### src/rtl/tile_spawner.sv
// rtl/tile_spawner.sv - 2048 tile spawner: LFSR start pointer, circular scan for an empty cell
// Optional macro SPAWN_FOUR_EN enables the 1/16 chance of spawning exponent 2.
module tile_spawner (
    input  logic        clk,
    input  logic        rst,
    input  logic        start,
    input  logic [63:0] board_in,
    input  logic        seed_load,
    input  logic [15:0] seed,
    output logic        busy,
    output logic        done,
    output logic        full,
    output logic        spawned,
    output logic [3:0]  spawn_idx,
    output logic [63:0] board_out
);
    typedef enum logic {IDLE, SCAN} state_t;

    state_t      state;
    logic [15:0] lfsr;
    logic [63:0] board_q;
    logic [3:0]  ptr;
    logic [3:0]  val;
    logic [3:0]  new_val;
    logic        any_empty;
    logic        cell_empty;
    logic [63:0] placed;

    always_comb begin
        any_empty = 1'b0;
        for (int i = 0; i < 16; i++) begin
            if (board_in[i*4 +: 4] == 4'h0) any_empty = 1'b1;
        end
    end

`ifdef SPAWN_FOUR_EN
    assign new_val = (lfsr[7:4] == 4'h0) ? 4'h2 : 4'h1;
`else
    assign new_val = 4'h1;
`endif

    assign cell_empty = (board_q[{ptr, 2'b00} +: 4] == 4'h0);

    always_comb begin
        placed = board_q;
        placed[{ptr, 2'b00} +: 4] = val;
    end

    always_ff @(posedge clk or posedge rst) begin
        if (rst) begin
            lfsr <= 16'hACE1;
        end else if (seed_load) begin
            lfsr <= (seed == 16'h0000) ? 16'hACE1 : seed;
        end else begin
            lfsr <= (lfsr >> 1) ^ (lfsr[0] ? 16'hB400 : 16'h0000);
        end
    end

    always_ff @(posedge clk or posedge rst) begin
        if (rst) begin
            state     <= IDLE;
            board_q   <= 64'h0;
            ptr       <= 4'h0;
            val       <= 4'h1;
            busy      <= 1'b0;
            done      <= 1'b0;
            full      <= 1'b0;
            spawned   <= 1'b0;
            spawn_idx <= 4'h0;
            board_out <= 64'h0;
        end else begin
            done <= 1'b0;
            case (state)
                IDLE: begin
                    if (start) begin
                        board_q <= board_in;
                        ptr     <= lfsr[3:0];
                        val     <= new_val;
                        if (!any_empty) begin
                            // Nothing to place: complete immediately without entering SCAN.
                            board_out <= board_in;
                            full      <= 1'b1;
                            spawned   <= 1'b0;
                            done      <= 1'b1;
                        end else begin
                            state <= SCAN;
                            busy  <= 1'b1;
                        end
                    end
                end
                SCAN: begin
                    if (cell_empty) begin
                        board_out <= placed;
                        spawn_idx <= ptr;
                        spawned   <= 1'b1;
                        full      <= 1'b0;
                        done      <= 1'b1;
                        busy      <= 1'b0;
                        state     <= IDLE;
                    end else begin
                        ptr <= ptr + 4'h1;
                    end
                end
                default: state <= IDLE;
            endcase
        end
    end
endmodule

### config.mk
export PLATFORM = asap7
export DESIGN_NAME = tile_spawner
export DESIGN_NICKNAME = d
export VERILOG_FILES = /design/src/rtl/tile_spawner.sv
export SDC_FILE = /design/constraint.sdc
export NUM_CORES = 1
export LEC_CHECK = 0
export BUFFER_PORTS_ARGS = -buffer_cell BUFx4_ASAP7_75t_R
export CORE_ASPECT_RATIO = 0.6
export CORE_MARGIN = 1.2
export CORE_UTILIZATION = 55
export CORNER = BC
export DETAILED_ROUTE_END_ITERATION = 8
export HOLD_SLACK_MARGIN = 6.0
export PLACE_DENSITY = 0.79
export SYNTH_ARGS = -nofsm -noshare
export SYNTH_HDL_FRONTEND = slang
export SYNTH_SLANG_ARGS = --single-unit
### constraint.sdc
# times in ps, capacitances in fF
create_clock -name clk -period 1080 [get_ports clk]
set_input_delay 324 -clock clk [delete_from_list [all_inputs] [get_ports clk]]
set_output_delay 324 -clock clk [all_outputs]
set_load 5 [all_outputs]
### asap7_excerpts/config.mk
# Some lines of asap7/config.mk
# The design's config.mk overrides what is set with ?=.
export DONT_USE_CELLS          = *x1p*_ASAP7* *xp*_ASAP7*
export DONT_USE_CELLS          += SDF* ICG*
export IO_PLACER_H             ?= M4
export IO_PLACER_V             ?= M5
export MIN_ROUTING_LAYER       ?= M2
export MIN_CLK_ROUTING_LAYER   ?= M4
export MAX_ROUTING_LAYER       ?= M7
### asap7_excerpts/tech.lef
# Some lines of asap7/lef/asap7_tech_1x_201209.lef
LAYER M1
  TYPE ROUTING ;
  DIRECTION VERTICAL ;
  PITCH 0.036 ;
  WIDTH 0.018 ;
END M1
LAYER M2
  TYPE ROUTING ;
  DIRECTION HORIZONTAL ;
  WIDTH 0.018 ;
  PITCH 0.045 0.036 ;
END M2
LAYER M3
  TYPE ROUTING ;
  DIRECTION VERTICAL ;
  PITCH 0.036 ;
  WIDTH 0.018 ;
END M3
LAYER M4
  TYPE ROUTING ;
  DIRECTION HORIZONTAL ;
  PITCH 0.048 ;
  WIDTH 0.024 ;
END M4
LAYER M5
  TYPE ROUTING ;
  DIRECTION VERTICAL ;
  PITCH 0.048 ;
  WIDTH 0.024 ;
END M5
LAYER M6
  TYPE ROUTING ;
  DIRECTION HORIZONTAL ;
  PITCH 0.064 ;
  WIDTH 0.032 ;
END M6
LAYER M7
  TYPE ROUTING ;
  DIRECTION VERTICAL ;
  PITCH 0.064 ;
  WIDTH 0.032 ;
  TYPE ROUTING ;
  DIRECTION VERTICAL ;
END M7
# Some lines of asap7/lef/asap7sc7p5t_28_R_1x_220121a.lef
SITE asap7sc7p5t
  CLASS CORE ;
  SIZE 0.054 BY 0.270 ;
END asap7sc7p5t
### asap7_excerpts/setRC.tcl
# Some lines of asap7/setRC.tcl
# Resistance in kohm and capacitance in fF, per um of wire. Final timing uses extracted values instead.
set_layer_rc -layer M2 -resistance 4.62311E-02 -capacitance 1.84542E-01
set_layer_rc -layer M3 -resistance 3.63251E-02 -capacitance 1.53955E-01
set_layer_rc -layer M4 -resistance 2.03083E-02 -capacitance 1.89434E-01
set_layer_rc -layer M5 -resistance 1.93005E-02 -capacitance 1.71593E-01
set_layer_rc -layer M6 -resistance 1.18619E-02 -capacitance 1.76146E-01
set_layer_rc -layer M7 -resistance 1.25311E-02 -capacitance 1.47030E-01
set_wire_rc -signal -resistance 3.23151E-02 -capacitance 1.73323E-01
set_wire_rc -clock -resistance 5.13971E-02 -capacitance 1.44549E-01
### asap7_excerpts/cells.lib
/* Excerpt of the cell library that the flow read, with its values unchanged. It holds, for a
   selection of cell families, the type with the most total area after synthesis (run 1). It also
   covers part of the worst setup path after layout (run 1). Delay tables are given for some arcs of
   that path, cut to the rows and columns near its slews and loads. Where several tables fit an
   arc's edges, the slowest sets its delay; tables that set no delay on this path are left out. The
   other tables are samples, cut to their first index points. Units and nominal conditions, the same
   in each file, are given once. Other cells, attributes and tables are omitted. */
/* asap7/lib/NLDM/asap7sc7p5t_AO_RVT_FF_nldm_211120.lib.gz */
library (asap7sc7p5t_AO_RVT_FF_nldm_211120) {
  delay_model : table_lookup;
  capacitive_load_unit (1,ff);
  leakage_power_unit : "1pW";
  time_unit : "1ps";
  voltage_unit : "1V";
  input_threshold_pct_fall : 50;
  input_threshold_pct_rise : 50;
  nom_temperature : 0;
  nom_voltage : 0.77;
  output_threshold_pct_fall : 50;
  output_threshold_pct_rise : 50;
  slew_lower_threshold_pct_fall : 10;
  slew_lower_threshold_pct_rise : 10;
  slew_upper_threshold_pct_fall : 90;
  slew_upper_threshold_pct_rise : 90;
  operating_conditions (PVT_0P77V_0C) {
    process : 1;
    temperature : 0;
    voltage : 0.77;
  }
  lu_table_template (delay_template_7x7_x1) {
    variable_1 : input_net_transition;
    variable_2 : total_output_net_capacitance;
  }
  cell (AOI21x1_ASAP7_75t_R) {
    area : 0.11664;
    pin (Y) {
      direction : output;
      function : "(!A1 * !B) + (!A2 * !B)";
      timing () {
        related_pin : "A2";
        timing_sense : negative_unate;
        timing_type : combinational;
        cell_rise (delay_template_7x7_x1) {
          index_1 ("80, 160");
          index_2 ("2.88, 5.76, 11.52");
          values ( \
            "26.1667, 36.0269, 52.7429", \
            "34.3163, 46.5634, 66.3428" \
          );
        }
      }
    }
    pin (A1) {
      direction : input;
      capacitance : 1.23979;
      rise_capacitance : 1.22328;
      fall_capacitance : 1.23979;
    }
    pin (A2) {
      direction : input;
      capacitance : 1.08977;
      rise_capacitance : 1.08884;
      fall_capacitance : 1.08977;
    }
    pin (B) {
      direction : input;
      capacitance : 1.24162;
      rise_capacitance : 1.24162;
      fall_capacitance : 1.23913;
    }
  }
}
/* asap7/lib/NLDM/asap7sc7p5t_INVBUF_RVT_FF_nldm_220122.lib.gz */
library (asap7sc7p5t_INVBUF_RVT_FF_nldm_211120) {
  lu_table_template (delay_template_7x7_x1) {
    variable_1 : input_net_transition;
    variable_2 : total_output_net_capacitance;
  }
  cell (BUFx12f_ASAP7_75t_R) {
    area : 0.26244;
    pin (Y) {
      direction : output;
      function : "A";
      timing () {
        related_pin : "A";
        timing_sense : positive_unate;
        timing_type : combinational;
        cell_rise (delay_template_7x7_x1) {
          index_1 ("40, 80");
          index_2 ("5.76, 11.52, 23.04");
          values ( \
            "19.1883, 21.0962, 24.3763", \
            "23.5832, 25.5927, 28.9187" \
          );
        }
      }
    }
    pin (A) {
      direction : input;
      capacitance : 2.60175;
      rise_capacitance : 2.60175;
      fall_capacitance : 2.59691;
    }
  }
  cell (BUFx3_ASAP7_75t_R) {
    area : 0.08748;
    pin (Y) {
      direction : output;
      function : "A";
      timing () {
        related_pin : "A";
        timing_sense : positive_unate;
        timing_type : combinational;
        cell_fall (delay_template_7x7_x1) {
          index_1 ("10, 20, 40");
          index_2 ("11.52, 23.04, 46.08");
          values ( \
            "22.91, 31.9999, 49.9048", \
            "26.0084, 35.091, 52.977", \
            "30.9357, 40.0614, 57.9568" \
          );
        }
      }
    }
    pin (A) {
      direction : input;
      capacitance : 0.693513;
      rise_capacitance : 0.693366;
      fall_capacitance : 0.693513;
    }
  }
  cell (INVx1_ASAP7_75t_R) {
    area : 0.04374;
    leakage_power () {
      value : 32.6162;
    }
    pin (Y) {
      direction : output;
      function : "!A";
    }
    pin (A) {
      direction : input;
      capacitance : 0.683716;
      rise_capacitance : 0.683678;
      fall_capacitance : 0.683716;
    }
  }
}
/* asap7/lib/NLDM/asap7sc7p5t_OA_RVT_FF_nldm_211120.lib.gz */
library (asap7sc7p5t_OA_RVT_FF_nldm_211120) {
  lu_table_template (delay_template_7x7_x1) {
    variable_1 : input_net_transition;
    variable_2 : total_output_net_capacitance;
  }
  cell (OA21x2_ASAP7_75t_R) {
    area : 0.10206;
    leakage_power () {
      value : 118.393;
    }
    pin (Y) {
      direction : output;
      function : "(A1 * B) + (A2 * B)";
    }
    pin (A1) {
      direction : input;
      capacitance : 0.618357;
      rise_capacitance : 0.61012;
      fall_capacitance : 0.618357;
    }
    pin (A2) {
      direction : input;
      capacitance : 0.64849;
      rise_capacitance : 0.64849;
      fall_capacitance : 0.648421;
    }
    pin (B) {
      direction : input;
      capacitance : 0.636321;
      rise_capacitance : 0.636321;
      fall_capacitance : 0.629252;
    }
  }
  cell (OA22x2_ASAP7_75t_R) {
    area : 0.1458;
    pin (Y) {
      direction : output;
      function : "(A1 * B1) + (A1 * B2) + (A2 * B1) + (A2 * B2)";
      timing () {
        related_pin : "B1";
        timing_sense : positive_unate;
        timing_type : combinational;
        when : "(A1 * !A2 * !B2)";
        cell_rise (delay_template_7x7_x1) {
          index_1 ("10, 20");
          index_2 ("1.44, 2.88, 5.76");
          values ( \
            "17.8633, 20.4267, 24.8035", \
            "19.8307, 22.3707, 26.731" \
          );
        }
      }
    }
    pin (A1) {
      direction : input;
      capacitance : 0.610814;
      rise_capacitance : 0.603169;
      fall_capacitance : 0.610814;
    }
    pin (A2) {
      direction : input;
      capacitance : 0.649591;
      rise_capacitance : 0.649288;
      fall_capacitance : 0.649591;
    }
    pin (B1) {
      direction : input;
      capacitance : 0.563203;
      rise_capacitance : 0.563203;
      fall_capacitance : 0.562858;
    }
    pin (B2) {
      direction : input;
      capacitance : 0.618206;
      rise_capacitance : 0.618206;
      fall_capacitance : 0.611621;
    }
  }
}
/* asap7/lib/NLDM/asap7sc7p5t_SIMPLE_RVT_FF_nldm_211120.lib.gz */
library (asap7sc7p5t_SIMPLE_RVT_FF_nldm_250407) {
  lu_table_template (delay_template_7x7) {
    variable_1 : input_net_transition;
    variable_2 : total_output_net_capacitance;
  }
  cell (AND4x1_ASAP7_75t_R) {
    area : 0.10206;
    pin (Y) {
      direction : output;
      function : "(A * B * C * D)";
      timing () {
        related_pin : "A";
        timing_sense : positive_unate;
        timing_type : combinational;
        cell_fall (delay_template_7x7) {
          index_1 ("5, 10, 20, 40");
          index_2 ("0.72, 1.44, 2.88");
          values ( \
            "10.3775, 12.2922, 15.7825", \
            "12.0153, 13.9315, 17.4311", \
            "14.4995, 16.4886, 20.0408", \
            "17.7807, 19.836, 23.4686" \
          );
        }
      }
    }
    pin (A) {
      direction : input;
      capacitance : 0.65759;
      rise_capacitance : 0.656388;
      fall_capacitance : 0.65759;
    }
    pin (B) {
      direction : input;
      capacitance : 0.613859;
      rise_capacitance : 0.613859;
      fall_capacitance : 0.603316;
    }
    pin (C) {
      direction : input;
      capacitance : 0.612111;
      rise_capacitance : 0.612111;
      fall_capacitance : 0.600632;
    }
    pin (D) {
      direction : input;
      capacitance : 0.630056;
      rise_capacitance : 0.630056;
      fall_capacitance : 0.617848;
    }
  }
  cell (OR4x1_ASAP7_75t_R) {
    area : 0.10206;
    pin (Y) {
      direction : output;
      function : "(A) + (B) + (C) + (D)";
      timing () {
        related_pin : "D";
        timing_sense : positive_unate;
        timing_type : combinational;
        cell_fall (delay_template_7x7) {
          index_1 ("5, 10");
          index_2 ("1.44, 2.88, 5.76");
          values ( \
            "28.3551, 33.0621, 40.9857", \
            "29.148, 33.85, 41.7729" \
          );
        }
      }
    }
    pin (A) {
      direction : input;
      capacitance : 0.65693;
      rise_capacitance : 0.65693;
      fall_capacitance : 0.65538;
    }
    pin (B) {
      direction : input;
      capacitance : 0.613645;
      rise_capacitance : 0.602144;
      fall_capacitance : 0.613645;
    }
    pin (C) {
      direction : input;
      capacitance : 0.612334;
      rise_capacitance : 0.599666;
      fall_capacitance : 0.612334;
    }
    pin (D) {
      direction : input;
      capacitance : 0.630443;
      rise_capacitance : 0.61667;
      fall_capacitance : 0.630443;
    }
  }
}
/* asap7/lib/NLDM/asap7sc7p5t_SEQ_RVT_FF_nldm_220123.lib */
library (asap7sc7p5t_SEQ_RVT_FF_nldm_220123) {
  power_lut_template (passive_power_template_7x1) {
    variable_1 : input_transition_time;
  }
  cell (DFFASRHQNx1_ASAP7_75t_R) {
    area : 0.37908;
    leakage_power () {
      value : 190.671;
    }
    pin (QN) {
      direction : output;
      function : "IQN";
    }
    pin (CLK) {
      direction : input;
      capacitance : 0.503152;
      rise_capacitance : 0.503152;
      fall_capacitance : 0.502958;
      internal_power () {
        when : "(!D * !RESETN * !SETN * !QN)";
        rise_power (passive_power_template_7x1) {
          index_1 ("5, 10");
          values ( \
            "0.3345, 0.32966" \
          );
        }
      }
    }
    pin (D) {
      direction : input;
      capacitance : 0.623429;
      rise_capacitance : 0.623429;
      fall_capacitance : 0.620511;
    }
    pin (RESETN) {
      direction : input;
      capacitance : 0.802909;
      rise_capacitance : 0.802909;
      fall_capacitance : 0.800303;
    }
    pin (SETN) {
      direction : input;
      capacitance : 1.16446;
      rise_capacitance : 1.16211;
      fall_capacitance : 1.16446;
    }
    ff (IQN,IQNN) {
      clear : "!SETN";
      clocked_on : "CLK";
      next_state : "!D";
      preset : "!RESETN";
    }
  }
}
======== Word-level counts from Yosys, hierarchy flattened ========
Index checks and enable logic that the tools add are counted.
cells by class
  add/sub/neg operators ................... 2
  equality and inequality tests ........... 5
  shifts and indexed selects .............. 3
  mux-type cells .......................... 46
  bitwise operators ....................... 2
  reductions and logical operators ........ 23
operators with widths
  cell                                                                         number
  64-bit 2-to-1 mux                                                            3
  64-bit case mux with 2 select lines                                          1
  4-bit zero test                                                              17
  64-bit bitwise mux                                                           1
  4-bit by 8-bit variable shift with 64-bit output, first input constant       1
  4-bit by 8-bit indexed part select with 64-bit output, first input constant  1
  64-bit by 7-bit indexed part select with 4-bit output                        1
  16-bit 2-to-1 mux                                                            3
  1-bit 2-to-1 mux                                                             30
  16-bit zero test                                                             1
  15-bit by 16-bit XOR with 16-bit output                                      1
  1-bit case mux with 2 select lines                                           5
  4-bit 2-to-1 mux                                                             2
  2-bit inequality test, second input constant                                 4
  6-bit negation with 8-bit output                                             1
  4-bit case mux with 2 select lines                                           1
  2-bit AND reduction                                                          3
  3-bit AND reduction                                                          2
  4-bit by 1-bit adder with 4-bit output, second input constant                1
  2-bit by 1-bit inequality test with 1-bit output, second input constant      1
  1-bit NOT                                                                    1
word-level totals
  register bits ........................... 157
  output and inout port bits .............. 72

======== Logic depth before layout (Yosys ltp) ========
Gate-level depths: netlist (run 1).
  word-level depth ........................ 20
  mapped depth ............................ 9

======== Worst setup path before layout (run 1) ========
OpenSTA, ideal clock, no wires.
  path type ............................... in2reg
  start ................................... input port board_in[47]
  end ..................................... register board_out[0]
  setup time .............................. 14.9 ps
  arrival ................................. 489.0 ps
  data required time ...................... 1065.1 ps
  setup slack ............................. 576.1 ps
  stages on the path ...................... 9
  buffers on the path ..................... 3
  path through ............................ OR4x1 -> AND4x1 -> AND4x1 -> BUFx2 -> AOI21x1 -> BUFx2 -> BUFx2 -> AOI221x1 -> AO32x1
between the ends
  longest elaborated chain between the ends .. 8
RTL lines
  element                                 RTL line  RTL
  start, declared                         7         input logic [63:0] board_in,
  4-bit zero test                         32        if (board_in[i*4 +: 4] == 4'h0) any_empty = 1'b1;
  1-bit 2-to-1 mux (5 in a row)           32
  2-bit inequality test (no source line)  n/a
  3-bit AND reduction (no source line)    n/a
  end signal, assigned                    81        board_out <= board_in;
  end signal, assigned                    93        board_out <= placed;
  end, declared                           15        output logic [63:0] board_out
Every way passes these cells.
A chain may end at the register's enable or synchronous reset.

======== Worst setup path in the final report (run 1) ========
  start ................................... input port board_in[8]
  end ..................................... register board_out[25]
between the ends
  longest elaborated chain between the ends .. 17
RTL lines
  element                                 RTL line
  4-bit zero test                         32
  1-bit 2-to-1 mux (14 in a row)          32
  2-bit inequality test (no source line)  n/a
  3-bit AND reduction (no source line)    n/a
Every way passes these cells.

======== Cells and area after synthesis (run 1), for the excerpt's cell types ========
cells by type
  cell type         number  total area (um^2)
  DFFASRHQNx1       157     59.516
  OA21x2            72      7.348
  OA22x2            50      7.290
  INVx1             150     6.561
  OR4x1             28      2.858
  AND4x1            18      1.837
  BUFx3             3       0.262
  AOI21x1           2       0.233
  other types (30)  376     38.899
  all cells         856     124.805

======== Slew, load and delay along the final worst setup path (run 1) ========
With extracted wires. A load is pins plus wire; the timer also models wire resistance, so a delay can differ from the table's value at that load.
start of the path
  path type ............................... in2reg
  arrival at the input port ............... 324.0 ps
arc by arc
  cell type  timing arc  edge in and out  wire delay to the input (ps)  slew at the input (ps)  fanout  load (fF)  arc delay (ps)  arrival at the output (ps)
  BUFx4      A to Y      fall to fall     0.1                           0.2                     3       2.47       17.0            341.1
  OR4x1      D to Y      fall to fall     0.5                           9.0                     1       4.05       36.3            377.8
  AND4x1     A to Y      fall to fall     1.5                           28.6                    1       1.07       16.8            396.2
  AND4x1     A to Y      fall to fall     0.2                           8.3                     2       2.21       15.0            411.4
  BUFx3      A to Y      fall to fall     0.4                           14.1                    51      45.33      42.1            453.9
  AOI21x1    A2 to Y     fall to rise     17.4                          101.4                   5       6.03       39.4            510.7
  BUFx12f    A to Y      rise to rise     0.5                           65.6                    20      18.50      23.9            535.1
  BUFx3      A to Y      rise to rise     2.0                           18.5                    35      30.74      38.6            575.8
  AO221x1    C to Y      rise to rise     8.6                           74.2                    1       0.76       26.5            610.8
  OA22x2     B1 to Y     rise to rise     0.1                           11.6                    1       0.77       17.0            627.8
at the end point
  arrival ................................. 627.9 ps
  data required time ...................... 1124.3 ps
  setup slack ............................. 496.4 ps

==> results.yml, run 1 <==
die:
  die_x_um: 21.8
  row_count: 42
  die_h_um: 14.1
  io_pins: 156
  die_area_um2: 307
  initial_core_util: 0.568
  core_um2: 220
grt:
  grt_usage: 0.123
  grt_pass1_wl_mm: 4.76
  overflow: 0
  grt_pass1_vias: 8642
  grt_max_degree: 95
clock_network:
  cts_inserted_buffers: 17
  post-cts-setup-buffers: 0
  h-tree-depth: 4
  clk_pin_slew_ps: 13
  clock_latency_ps: 64
  cts_resized: 0
  cts_hold_buf: 0
  cts_sinks: 157
  cts_buffer_depth: 2
  cts_tree: "done"
  cts_root_buf: "BUFx4"
power_and_ir_drop:
  ir_drop_mv: 1.11
  power.leakage_uw: 0.0896
  power_uw: 403
  power.density_nw_per_um2: 2660
logic_synthesis:
  ys_warn_count: 1
  seq_area_frac_synth: 0.477
  ys_top_cells_by_area: "DFFASRHQNx1, OA21x2, OA22x2"
  syn_avg_cell_area_um2: 0.146
  async_reset_ff_frac: 1.00
  synth_area_um2: 125
  yosys.cell_types.count: 38
  synthFlopType: "DFFASRHQNx1"
  yosysTopAreaCellShare: 0.477
  yosysTopAreaCell: "DFFASRHQNx1"
  synthCells: 856
  ys_seq_elements: 157
setup_path:
  critPathSlowestCell: "BUFx3"
  path_cells: "BUFx4 -> OR4x1 -> AND4x1 -> AND4x1 -> BUFx3 -> AOI21x1 -> BUFx12f -> BUFx3 -> AO221x1 -> OA22x2"
  startpoint_type: "primary input"
  cp-end-kind: "register"
  criticalPathCategory: "primary input to register"
  required_ps: 1124
  crit_path_max_fanout: 51
  slowest_delay_ps: 42
  worstRegToRegCells: 5
  cp.arrival_ps: 628
timing:
  fin_crit_sh: 0.540
  fmax_mhz: 1710
  slew_violations: 0
  fin_skew_ps: 3.70
  rsz0062_at_grt: "false"
  tns_ps: 0
  setup_viol: 0
  fin_crit_ps: 584
  worst_pin_slew_ps: 287
  hold_violations: 0
  maxSlewHeadroom: 0.104
route:
  vias: 9927
  m2_length_mm: 1.14
  totalWireLength_mm: 3.15
  vias_per_cell: 8.10
  drt_pass1_iterations: 4
  drc: 0
  drt_iter0_drc: 328
  dr_wl_m3_mm: 1.34
  ant_nets: 0
  detail_route.wl_per_cell_um: 2.57
  dr_wl_m4_um: 580
min_path:
  hp-class: "register to register"
  min_path_cells: 1
layout:
  syn2layout_area_growth_pct: 21.3
  postLayoutCoreUtil: 0.689
  nets: 1212
  fillCellCount: 1125
  layout-drive-gt1-share: 0.348
  diodes: 0
  final_cell_mix: "DFFASRHQNx1, TIEHIx1, BUFx4"
placed_design:
  dpl.hpwl_mm: 2.09
  globalplace.congestion: 0.574
  port_buffers: 155
flow_run:
  drv_cap: 0
status:
  status: "complete, no violations"
[final cells by class]
type,instances,area (um^2),share of cell area
Inverter,152,6.71,0.0443
Timing Repair Buffer,161,16.6,0.110
Clock inverter,5,0.452,0.00299
Clock buffer,27,5.32,0.0352
Tap cell,84,2.45,0.0162
Multi-Input combinational cell,482,53.5,0.353
Tie cell,157,6.87,0.0454
Sequential cell,157,59.5,0.393
[Yosys cell counts (3+ instances only)]
library cell and instances:
INVx1 150, OA211x2 3, DFFASRHQNx1 157, AO221x1 42
AO32x1 20, BUFx2 54, BUFx4f 3, OA21x2 72
OR4x1 28, NOR3x1 3, BUFx3 3, OR2x2 53
AND3x1 12, AND4x1 18, NAND2x1 24, BUFx6f 4
AND2x2 13, AOI221x1 15, NOR2x1 14, AND5x1 8
OAI21x1 3, OA22x2 50, AO21x1 71, OR3x1 17
[routing by layer]
layer / GRT usage / share of wire
M7: 0 / 0
M6: 0 / 0
M5: 0.0274 / 0.029
M4: 0.0547 / 0.18
M3: 0.211 / 0.43
M2: 0.317 / 0.36
[final timing paths]
check | start | end | slack [ps]
worst max-delay path | board_in[8] | board_out[25] | 496
worst min-delay path | busy | busy | 41
worst max register to register | state | board_out[41] | 652
worst min register to register | busy | busy | 41
max in group asynchronous | rst | board_q[1] | 662
min in group asynchronous | rst | board_out[43] | 295
[cells by family (layout without fill, tap and decap cells)]
kind of cell	after synthesis	in the layout	share of synthesized area
and+or+nand+nor	196	196	0.150
xor gates and xnor gates	3	3	0.00386
DFF	157	157	0.477
other	1	157	0.000350
buffers and inverters	216	345	0.0946
AOI/OAI and AO/OA	283	283	0.275
[sequential cells by signal, summed over array words and instances (netlist names), 4 cells and up]
signal     count
spawn_idx      4
board_out     64
ptr            4
lfsr          16
board_q       64
[worst max-delay path, delay by kind of cell]
kind            cells  cell delay [ps]
simple gates        3               68
buf+inv             4              122
compound gates      3               83
[power by group]
| group | internal [uW] | leakage [uW] | total (uW) | switching [uW] |
|---|---|---|---|---|
| clock network | 140 | 0.00539 | 228 | 87.8 |
| logic | 14.6 | 0.0676 | 37.0 | 22.4 |
| registers | 137 | 0.0166 | 138 | 1.27 |
[stage by stage]
step / hold slack [ps] / cells / area (um^2) / worst slack (ps)
2_1_floorplan: 36.9 / 1012 / 132 / 340
3_3_place_gp: 38.3 / 1192 / 145 / 419
3_5_place_dp: 39.0 / 1192 / 145 / 417
4_1_cts: 39.3 / 1224 / 151 / 475
5_1_grt: 41.8 / 1225 / 151 / 493
6_report: 41.0 / 1225 / 151 / 496
No activity file was read; power rests on OpenSTA's default activity.
==> run 2: changes to the inputs <==
clock period = 550 ps   (was 1080 ps; I/O delays follow)
==> results.yml, run 2 (synthesized netlist as in run 1, its figures left out) <==
flow_run:
  drv_cap: 0
setup_path:
  crit_path_max_fanout: 51
  startpoint: "board_in[7]"
  cp-end-kind: "register"
  criticalPathCategory: "primary input to register"
  cp.arrival_ps: 430
  required_ps: 594
  crit-reg2reg-launch: "ptr[0]"
  startpoint_type: "primary input"
layout:
  final_cell_mix: "DFFASRHQNx1, TIEHIx1, BUFx4"
  top_regs: "board_out x64, board_q x64, lfsr x16"
  nets: 1216
  postLayoutCoreUtil: 0.689
  diodes: 0
  layout-drive-gt1-share: 0.350
  syn2layout_area_growth_pct: 21.4
timing:
  fin_crit_sh: 0.700
  tns_ps: 0
  rsz0062_at_grt: "false"
  hold_violations: 0
  setup_viol: 0
  fin_crit_ps: 385
  fin_skew_ps: 5.45
  fmax_mhz: 2600
  worst_pin_slew_ps: 256
  maxSlewHeadroom: 0.201
  slew_violations: 0
power_and_ir_drop:
  power.density_nw_per_um2: 5160
  power.leakage_uw: 0.0897
  ir_drop_mv: 2.45
min_path:
  hp-start: "busy"
  hp-class: "register to register"
clock_network:
  clk_pin_slew_ps: 12
  cts_tree: "done"
  h-tree-depth: 4
  cts_sinks: 157
  cts_root_buf: "BUFx4"
  cts_buffer_depth: 2
  cts_inserted_buffers: 17
  cts_resized: 0
  clock_latency_ps: 65
  post-cts-setup-buffers: 0
  cts_hold_buf: 0
die:
  core_um2: 220
  die_x_um: 21.8
  io_pins: 156
  row_count: 42
  die_area_um2: 307
  die_h_um: 14.1
  initial_core_util: 0.568
route:
  drt_pass1_iterations: 4
  drc: 0
  ant_nets: 0
  drt_iter0_drc: 353
  detail_route.wl_per_cell_um: 2.53
  totalWireLength_mm: 3.10
  vias: 9817
  vias_per_cell: 7.99
grt:
  grt_pass1_wl_mm: 4.75
  overflow: 0
  grt_max_degree: 105
  grt_usage: 0.123
  grt_busiest_layer: "M2"
  m4_usage: 0.0511
  grt_pass1_vias: 8619
  use_m3: 0.210
  m2_usage: 0.315
placed_design:
  globalplace.congestion: 0.558
  port_buffers: 155
  dpl.hpwl_mm: 2.13
status:
  status: "complete, no violations"
==> run 2: changes by cell type in the layout (fill, tap and decap cells not counted), sizes merged <==
cell and delta:
INV -3, BUF +6
==> run 2: final timing paths <==
path	slack (ps)	to	cells past startpoint
setup / recovery	165	board_out[38]	8
hold / removal	40	busy	1
max in group asynchronous	309	lfsr[11]	2
hold reg to reg	40	busy	1
setup reg to reg	173	board_out[13]	7
min in group asynchronous	125	board_q[47]	2
==> run 2: layer usage <==
layer	routed length (um)	part of all wire
M2	1140	0.37
M3	1330	0.43
M4	531	0.17
M5	106	0.034
M6	0	0
M7	0	0
==> run 2: area by class of cell <==
type / count / area [um^2]
repair buffers: 165 / 16.9
well taps: 84 / 2.45
flip-flops and latches: 157 / 59.5
fillers: 1178 / 68.3
clock buffers: 29 / 5.45
tie cells: 157 / 6.87
clock inverters: 2 / 0.160
multi-input cells: 482 / 53.5
inverters: 152 / 6.71
==> run 2: report_power, final <==
group	switching, uW	leakage (uW)	internal, uW
clock network	163	0.00520	274
registers	2.53	0.0166	269
logic	43.6	0.0679	29.0
==> run 2: stage by stage <==
stage,hold slack [ps],area (um^2),instances,total power [uW],setup slack (ps)
after floorplan,36.9,132,1012,318,174
after global placement,38.3,146,1197,349,114
after detailed placement,38.8,146,1197,349,113
after CTS,39.1,152,1228,782,173
after global routing,40.0,152,1228,800,163
final,39.8,152,1228,781,165
==> run 2: worst max-delay path, stage by stage <==
cell     delay [ps]
BUFx4            17
OR4x1            35
AND4x1           18
AND4x1           15
BUFx3            44
NAND2x1          24
OA21x2           66
OA22x2           27
==> run 3: changes to the inputs <==
clock period = 355 ps   (was 550 ps; I/O delays follow)
==> results.yml, run 3 (synthesized netlist as in run 1, its figures left out) <==
status:
  status: "complete, no violations"
setup_path:
  slowest_delay_ps: 57
  criticalPathCategory: "register to register"
  cp.arrival_ps: 344
  cp_num_buf_inv: 2
  path_delay_family: "compound AO/OA/AOI/OAI gates"
  cp-end-kind: "register"
  critPathSlowestCell: "DFFASRHQNx1"
  path_cells: "BUFx3 -> AND5x1 -> AO21x1 -> OA211x2 -> AO211x2 -> AND3x1 -> BUFx6f -> OA22x2"
  crit_path_max_fanout: 47
  startpoint_type: "register"
  required_ps: 403
layout:
  nets: 1232
  layout-drive-gt1-share: 0.359
  syn2layout_area_growth_pct: 22.8
  fin_area_um2: 153
  final_cells: 1244
  final_cell_mix: "DFFASRHQNx1, TIEHIx1, BUFx4"
  diodes: 0
  top_regs: "board_out x64, board_q x64, lfsr x16"
timing:
  fin_crit_sh: 0.833
  fmax_mhz: 3380
  worst_pin_slew_ps: 127
  rsz0062_at_grt: "false"
  fin_skew_ps: 5.43
  hold_violations: 0
  maxSlewHeadroom: 0.604
  fin_ws_ps: 59.5
  slew_violations: 0
  setup_viol: 0
  tns_ps: 0
  fin_crit_ps: 296
power_and_ir_drop:
  power.density_nw_per_um2: 8110
  combinationalPowerShare: 0.094
  intPower_uw: 920
  power.leakage_uw: 0.0921
  pwr-share-seq: 0.338
  p_switching_uw: 322
  ir_drop_mv: 3.90
  p_clk_frac: 0.568
  swShare: 0.259
grt:
  grt_pass1_vias: 8600
  grt_usage: 0.125
  grt_max_degree: 51
  grt_pass1_wl_mm: 4.82
  overflow: 0
route:
  ant_nets: 0
  dr_wl_m4_um: 586
  vias: 9893
  drc: 0
  vias_per_cell: 7.95
  drt_iter0_drc: 404
  totalWireLength_mm: 3.17
  m2_length_mm: 1.14
  dr_wl_m3_mm: 1.35
  detail_route.wl_per_cell_um: 2.55
  drt_pass1_iterations: 5
clock_network:
  cts_inserted_buffers: 17
  cts_sinks: 157
  cts_hold_buf: 0
  cts_buffer_depth: 2
  h-tree-depth: 4
  post-cts-setup-buffers: 0
  clock_latency_ps: 64
  cts_tree: "done"
  cts_root_buf: "BUFx4"
  cts_resized: 0
  clk_pin_slew_ps: 12
die:
  io_pins: 156
  row_count: 42
  core_um2: 220
  die_x_um: 21.8
  die_area_um2: 307
  initial_core_util: 0.568
  die_h_um: 14.1
placed_design:
  post-place-ws_ps: 37.5
  port_buffers: 155
  placement.cell_area_um2: 147
  globalplace.congestion: 0.595
  dp.cells: 1213
  dpl.hpwl_mm: 2.24
flow_run:
  drv_cap: 0
min_path:
  hp-class: "register to register"
[run 3: area by class of cell]
cell class	count	area, um^2
Tie cell	157	6.87
Sequential cell	157	59.5
Inverter	152	6.71
Tap cell	84	2.45
Clock inverter	1	0.0729
Fill cell	1141	66.6
Multi-Input combinational cell	482	53.5
Timing Repair Buffer	181	18.3
Clock buffer	30	5.85
[run 3: layer usage]
| layer | up-vias | part of all wire | GRT usage |
|---|---|---|---|
| M1 | 3442 | - | - |
| M2 | 5291 | 0.36 | 0.322 |
| M3 | 1039 | 0.43 | 0.212 |
| M4 | 121 | 0.18 | 0.0552 |
| M5 | 0 | 0.030 | 0.0303 |
| M6 | 0 | 0 | 0 |
| M7 | - | 0 | 0 |
[run 3: worst reg2reg max path: cells and delay by family, from the launching register on]
kind,cells,stage delay (ps)
AO/OA/AOI/OAI,4,112
buffers and inverters,2,54
flip-flops,1,57
AND/OR/NAND/NOR,2,58
[run 3: power by group through the flow]
stage	combinational [uW]	clock (uW)	sequential, uW
final	117	705	420
after global placement	114	0	430
after floorplan	62.1	0	430
after detailed placement	115	0	430
after global routing	122	727	420
after CTS	115	706	421
[run 3: worst paths after layout]
| kind | slack (ps) | to | cells after the start | startpoint |
|---|---|---|---|---|
| min in group asynchronous | 68 | board_out[38] | 2 | rst |
| min | 40 | busy | 1 | busy |
| max in group asynchronous | 198 | lfsr[0] | 3 | rst |
| max reg2reg | 59 | board_out[37] | 8 | ptr[1] |
| min reg2reg | 40 | busy | 1 | busy |
| max | 59 | board_out[37] | 8 | ptr[1] |
[run 3: metrics by stage]
step                utilization  power, uW  hold slack (ps)
global route              0.697       1270             41.0
global placement          0.670        544             39.8
floorplan                     -        492             36.9
finish                    0.697       1240             39.8
CTS                       0.697       1240             39.8
detailed placement        0.670        544             39.2
